--- src/rtl/alu_seq_pkg.sv ---
// rtl/alu_seq_pkg.sv - shared encodings for the 16-bit ALU sequencer
// Purpose: op codes, ALU acode constants, FSM state type and the op->acode
//          helper used by alu_seq and alu_seq_mul.
// Ports:   none (package).
package alu_seq_pkg;

  // Sequencer operation codes (op input)
  localparam logic [2:0] OP_ADD = 3'b000;
  localparam logic [2:0] OP_SUB = 3'b001;
  localparam logic [2:0] OP_AND = 3'b010;
  localparam logic [2:0] OP_OR  = 3'b011;
  localparam logic [2:0] OP_XOR = 3'b100;
  localparam logic [2:0] OP_MUL = 3'b101;

  // External ALU operation codes (alu_acode output)
  localparam logic [2:0] AC_ADD = 3'b000;
  localparam logic [2:0] AC_ADC = 3'b001;
  localparam logic [2:0] AC_AND = 3'b100;
  localparam logic [2:0] AC_OR  = 3'b101;
  localparam logic [2:0] AC_XOR = 3'b110;

  typedef enum logic [2:0] {
    S_IDLE,
    S_LO,
    S_HI,
    S_MUL,
    S_DONE
  } state_t;

  // ALU code for the bytewise logic ops; same code on both bytes.
  function automatic logic [2:0] logic_acode(input logic [2:0] op);
    case (op)
      OP_AND:  return AC_AND;
      OP_OR:   return AC_OR;
      default: return AC_XOR;
    endcase
  endfunction

endpackage

--- src/rtl/alu_seq_mul.sv ---
// rtl/alu_seq_mul.sv - product register and iteration counter for MUL8
// Purpose: holds the shift-add partial product P and counts 8 iterations.
// Ports:   clk, rst (sync active-high); load seeds P={8'h00,a_lo};
//          step advances P with the ALU byte sum; p is the current partial
//          product, p_next its value after this step, last marks iteration 8.
module alu_seq_mul (
  input  logic        clk,
  input  logic        rst,
  input  logic        load,
  input  logic        step,
  input  logic [7:0]  a_lo,
  input  logic [7:0]  alu_r,
  input  logic        alu_carry_out,
  output logic [15:0] p,
  output logic [15:0] p_next,
  output logic        last
);

  logic [2:0] cnt;

  // The ALU carry becomes the new MSB; the consumed multiplier bit shifts out.
  assign p_next = {alu_carry_out, alu_r, p[7:1]};
  assign last   = (cnt == 3'd7);

  always_ff @(posedge clk) begin
    if (rst) begin
      p   <= 16'h0000;
      cnt <= 3'd0;
    end else if (load) begin
      p   <= {8'h00, a_lo};
      cnt <= 3'd0;
    end else if (step) begin
      p   <= p_next;
      cnt <= cnt + 3'd1;
    end
  end

endmodule

--- src/rtl/alu_seq.sv ---
// rtl/alu_seq.sv - multi-cycle sequencer driving an external 8-bit ALU
// Purpose: runs 16-bit ADD/SUB/AND/OR/XOR as two byte steps on the ALU, and
//          optionally an 8x8 shift-add multiply (macro ALU_SEQ_MUL_EN).
// Ports:   clk, rst (sync active-high); start/op/a/b request;
//          alu_a/alu_b/alu_carry_in/alu_is_shift/alu_scode/alu_acode drive
//          the ALU, alu_r/alu_zero/alu_carry_out come back from it;
//          busy/done handshake; result/zero/carry/illegal held results.
module alu_seq
  import alu_seq_pkg::*;
(
  input  logic        clk,
  input  logic        rst,
  input  logic        start,
  input  logic [2:0]  op,
  input  logic [15:0] a,
  input  logic [15:0] b,
  output logic [7:0]  alu_a,
  output logic [7:0]  alu_b,
  output logic        alu_carry_in,
  output logic        alu_is_shift,
  output logic [1:0]  alu_scode,
  output logic [2:0]  alu_acode,
  input  logic [7:0]  alu_r,
  input  logic        alu_zero,
  input  logic        alu_carry_out,
  output logic        busy,
  output logic        done,
  output logic [15:0] result,
  output logic        zero,
  output logic        carry,
  output logic        illegal
);

  state_t      state;
  logic [2:0]  op_q;
  logic [15:0] a_q;
  logic [15:0] b_q;
  logic [7:0]  r_lo;
  logic        z_lo;
  logic        c_lo;
  logic        legal;
  logic        step_carry;

`ifdef ALU_SEQ_MUL_EN
  logic [15:0] mul_p;
  logic [15:0] mul_p_next;
  logic        mul_last;

  alu_seq_mul u_mul (
    .clk           (clk),
    .rst           (rst),
    .load          (state == S_IDLE && start && op == OP_MUL),
    .step          (state == S_MUL),
    .a_lo          (a[7:0]),
    .alu_r         (alu_r),
    .alu_carry_out (alu_carry_out),
    .p             (mul_p),
    .p_next        (mul_p_next),
    .last          (mul_last)
  );

  assign legal = (op <= OP_XOR) || (op == OP_MUL);
`else
  assign legal = (op <= OP_XOR);
`endif

  assign alu_is_shift = 1'b0;
  assign alu_scode    = 2'b00;

  // ALU port mux; all zero outside the byte and multiply steps.
  always_comb begin
    alu_a        = 8'h00;
    alu_b        = 8'h00;
    alu_carry_in = 1'b0;
    alu_acode    = AC_ADD;
    case (state)
      S_LO: begin
        alu_a = a_q[7:0];
        case (op_q)
          OP_ADD: begin alu_b = b_q[7:0];  alu_acode = AC_ADD; end
          OP_SUB: begin alu_b = ~b_q[7:0]; alu_acode = AC_ADC; alu_carry_in = 1'b1; end
          default: begin alu_b = b_q[7:0]; alu_acode = logic_acode(op_q); end
        endcase
      end
      S_HI: begin
        alu_a = a_q[15:8];
        case (op_q)
          OP_ADD: begin alu_b = b_q[15:8];  alu_acode = AC_ADC; alu_carry_in = c_lo; end
          OP_SUB: begin alu_b = ~b_q[15:8]; alu_acode = AC_ADC; alu_carry_in = c_lo; end
          default: begin alu_b = b_q[15:8]; alu_acode = logic_acode(op_q); end
        endcase
      end
`ifdef ALU_SEQ_MUL_EN
      S_MUL: begin
        alu_a = mul_p[15:8];
        alu_b = mul_p[0] ? b_q[7:0] : 8'h00;
      end
`endif
      default: ;
    endcase
  end

  // The ALU folds carry_in into alu_b within 8 bits, so 0xFF+1 wraps to 0
  // and loses the carry; restore it here.
  assign step_carry = (alu_acode == AC_ADC && alu_carry_in && alu_b == 8'hFF)
                      ? 1'b1 : alu_carry_out;

  always_ff @(posedge clk) begin
    if (rst) begin
      state   <= S_IDLE;
      op_q    <= 3'd0;
      a_q     <= 16'h0000;
      b_q     <= 16'h0000;
      r_lo    <= 8'h00;
      z_lo    <= 1'b0;
      c_lo    <= 1'b0;
      busy    <= 1'b0;
      done    <= 1'b0;
      result  <= 16'h0000;
      zero    <= 1'b0;
      carry   <= 1'b0;
      illegal <= 1'b0;
    end else begin
      done <= 1'b0;
      case (state)
        S_IDLE: begin
          if (start) begin
            op_q <= op;
            a_q  <= a;
            b_q  <= b;
            if (!legal) begin
              // Result and flags keep their previous values.
              illegal <= 1'b1;
              done    <= 1'b1;
              state   <= S_DONE;
            end else begin
              illegal <= 1'b0;
              busy    <= 1'b1;
              state   <= (op == OP_MUL) ? S_MUL : S_LO;
            end
          end
        end
        S_LO: begin
          r_lo  <= alu_r;
          z_lo  <= alu_zero;
          c_lo  <= step_carry;
          state <= S_HI;
        end
        S_HI: begin
          result <= {alu_r, r_lo};
          zero   <= z_lo & alu_zero;
          carry  <= (op_q == OP_ADD || op_q == OP_SUB) ? step_carry : 1'b0;
          busy   <= 1'b0;
          done   <= 1'b1;
          state  <= S_DONE;
        end
`ifdef ALU_SEQ_MUL_EN
        S_MUL: begin
          if (mul_last) begin
            result <= mul_p_next;
            zero   <= (mul_p_next == 16'h0000);
            carry  <= 1'b0;
            busy   <= 1'b0;
            done   <= 1'b1;
            state  <= S_DONE;
          end
        end
`endif
        default: state <= S_IDLE;
      endcase
    end
  end

endmodule
--- config.mk ---
export PLATFORM = ihp-sg13g2
export DESIGN_NAME = alu_seq
export DESIGN_NICKNAME = d
export VERILOG_FILES = /design/src/rtl/alu_seq_pkg.sv /design/src/rtl/alu_seq_mul.sv /design/src/rtl/alu_seq.sv
export SDC_FILE = /design/constraint.sdc
export NUM_CORES = 1
export LEC_CHECK = 0
export ABC_AREA = 1
export CAP_MARGIN = 15
export CORE_UTILIZATION = 51
export DETAILED_ROUTE_END_ITERATION = 7
export DONT_BUFFER_PORTS = 1
export PLACE_DENSITY_LB_ADDON = 0.2
export SLEW_MARGIN = 20
export SYNTH_ARGS = -nofsm -noshare
export SYNTH_HDL_FRONTEND = slang
export SYNTH_SLANG_ARGS = --single-unit
--- constraint.sdc ---
create_clock -name clk -period 1.23 [get_ports clk]
set_input_delay 0.246 -clock clk [delete_from_list [all_inputs] [get_ports clk]]
set_output_delay 0.246 -clock clk [all_outputs]
set_load 0.03 [all_outputs]
==> flow_metrics.py <==
metrics = {
    "status": {
        "status": "finished with violations",
        "violations": "max-fanout violations, negative setup slack",
    },
    "cells_and_area": {
        "area_delta_synth_final_pct": 36.77,
        "nets": 630,
        "drive_above_1_share": 0.2437,
        "fillers": 533,
        "final_cells": 591,
        "diodes": 0,
        "multiInputGateArea_um2": 2302,
        "fin_util": 0.7262,
        "final-seq-area_um2": 3391,
        "stdcell_area_um2": 8375,
    },
    "setup_path": {
        "r2r_cells": 17,
        "worstReg2RegStart": "state[1]",
        "critPathBufInv": 4,
        "arrival_ns": 1.27,
        "cp-end-kind": "primary output",
        "cp.depth": 10,
        "critical-path-top-delay-family": "simple AND/OR/NAND/NOR gates",
        "crit_chain": "buf_8 > nor2_2 > nand2_2 > buf_1 > nor2_2 > nand2_1 > nand2_1 > nor2_2 > buf_2 > inv_4",
        "required_ns": 0.98,
        "critPathMaxFanout": 5,
        "cp_slowest_cell": "dfrbpq_2",
        "timing.rr.end": "carry",
        "crit_type": "reg -> out",
        "max_stage_delay_ns": 0.23,
        "startpoint_type": "flip-flop",
        "r2r_slack_ns": -0.20,
        "crit_top_cell": "nor2_2",
    },
    "logic_synthesis": {
        "avgSynthCellArea_um2": 15.05,
        "ys.flop_type": "dfrbpq_1",
        "synth_cells": 407,
        "synth_common_cells": "o21ai_1 (76), a21oi_1 (70), dfrbpq_1 (69), inv_1 (65), nand2_1 (43)",
        "ys_ff_latch": 69,
        "synth.cell_area_um2": 6124,
        "synth_cell_types": 20,
        "yosys_warnings": 1,
        "post-synth-top-count-cell": "o21ai_1",
        "synth_top_area_frac": 0.5520,
        "yosysTopAreaCell": "dfrbpq_1",
        "ys_seq_area_frac": 0.5520,
        "synthTopCellsByArea": "dfrbpq_1 (55%), o21ai_1 (11%), a21oi_1 (10%), inv_1 (5.8%), nand2_1 (5.1%)",
    },
    "floorplan": {
        "core_area_um2": 11530,
        "die_width_um": 144.6,
        "tap-cell-count": 0,
        "initial_core_util": 0.5310,
        "io_pins": 92,
        "dieArea_um2": 20900,
        "dieHeight_um": 144.6,
        "fp-row-count": 28,
    },
    "clocking": {
        "clock_path_buffers": 2,
        "htreeDepth": 4,
        "cts_tree": "built",
        "cts_sinks": 69,
        "cts-buffers-inserted": 17,
        "cts-root-buf": "buf_4",
        "clock_latency_ns": 0.34,
        "path_clk_slew_ns": 0.03,
    },
    "sta": {
        "slew_headroom": 0.9005,
        "period_needed_ns": 1.520,
        "tightest_slew_ns": 0.2494,
        "drv_fanout": 1,
        "setup_violations": 24,
        "skew_ns": 0.004430,
        "finalHoldViolCount": 0,
        "fin_ws_ns": -0.2900,
        "grt_setup_unrepaired": "yes",
        "fmax_mhz": 657.9,
        "fin_crit_sh": 1.236,
        "final_max_slew_viol_count": 0,
    },
    "grt": {
        "grt_pass1_wl_mm": 20.24,
        "grt_pass1_vias": 3154,
        "grt_util_all_layers": 0.08659,
        "grt_overflow": 0,
        "grt_max_degree": 17,
        "antenna_found_initial": 0,
    },
    "run": {
        "cap_violations": 0,
    },
    "route": {
        "drc_errors": 0,
        "detail_route.wl_per_cell_um": 22.41,
        "highest_layer": "Metal5",
        "antenna_left": 0,
        "metal3_length_mm": 5.586,
        "vias_per_cell": 5.379,
        "wl_metal2_mm": 6.998,
        "metal4WireLength_um": 647,
        "dr.pass1.iters": 4,
        "drtIter0Drc": 250,
        "wirelength_mm": 13.24,
        "num_vias": 3179,
    },
    "power_and_ir_drop": {
        "fin_total_pwr_mw": 5.486,
        "cellPowerDensity_nw_per_um2": 655.1,
        "vdd_drop_max_v": 0.008226,
        "leakage_nw": 257.1,
    },
    "place": {
        "dp_slack_ns": -0.04282,
        "place.gp.congestion": 0.5164,
        "dp_hpwl_mm": 9.517,
        "port_buffers": 0,
        "dp_cells": 529,
        "dpl_cell_area_um2": 7163,
    },
    "min_path": {
        "hold-path-endpoint": "z_lo",
        "hp-start": "alu_zero",
        "whs_path_depth": 2,
        "hold_path.class": "in -> reg",
    },
}
layout make-up:
type	instances	area share
sequential	69	0.4049
multi-input combinational	243	0.2749
timing repair buffer	113	0.1564
tie	72	0.06239
inverter	66	0.04744
clock buffer	17	0.04679
clock inverter	11	0.007149
flip-flops by register name, summed over array words and instances (netlist names):
register / count
state: 3
a_q: 16
z_lo: 1
b_q: 16
carry: 1
illegal: 1
busy: 1
zero: 1
r_lo: 8
result: 16
done: 1
op_q: 3
c_lo: 1
per-stage QoR:
step           hold WS (ns)  setup TNS, ns
6_report            0.01663         -5.382
5_1_grt           -0.004395         -8.030
4_1_cts            0.004934         -4.641
3_5_place_dp         0.2778        -0.1187
3_3_place_gp         0.2744      -0.006202
2_1_floorplan        0.2661        -0.3567
cell usage in the layout (no fill, tap or decap):
master         count
tielo              3
tiehi             69
buf_1             50
nand2_1           19
nor2_2            13
buf_8             36
dlygate4sd3_1      2
a21oi_1           66
buf_2             28
nor2b_1            1
nor3_2             6
dfrbpq_2           6
a21o_1             1
a21oi_2            5
nor2_1            11
inv_1             70
nand2_2           29
nand3_1           11
o21ai_1           76
nor4_1             1
buf_4             14
nor3_1             4
inv_4              7
dfrbpq_1          63
kinds of logic after synthesis:
family,share of synthesized area
compound gates,0.2207
other cells,0.002370
buf+inv,0.09689
flops,0.5520
simple gates,0.1280
per-layer routing:
| metal | global-route usage | vias to the layer above |
|---|---|---|
| Metal5 | 0 | - |
| Metal4 | 0.0004382 | 2 |
| Metal3 | 0.1321 | 103 |
| Metal2 | 0.2255 | 1407 |
| Metal1 | - | 1667 |
how the worst max path moves through the flow:
stage	to	from	slack, ns
after floorplan	carry	state[1]	-0.18
after global placement	carry	state[1]	-0.006
after detailed placement	carry	state[1]	-0.04
after CTS	alu_a[5]	state[1]	-0.26
after global routing	alu_b[7]	state[1]	-0.38
final	alu_b[7]	state[1]	-0.29
power by group:
group | switching [mW] | internal, mW
clock network | 0.644 | 1.01
logic | 0.308 | 0.210
registers | 0.0863 | 3.23
repair_timing:
item,4_1_cts,5_1_grt
setup buffers,20,15
hold buffers,1,1
endpoints found under the setup margin,22,51
resized for setup,79,30
endpoints found under the hold margin,8,1
pin swaps,11,14
cloned,0,0
No activity file was read; power rests on OpenSTA's default activity.
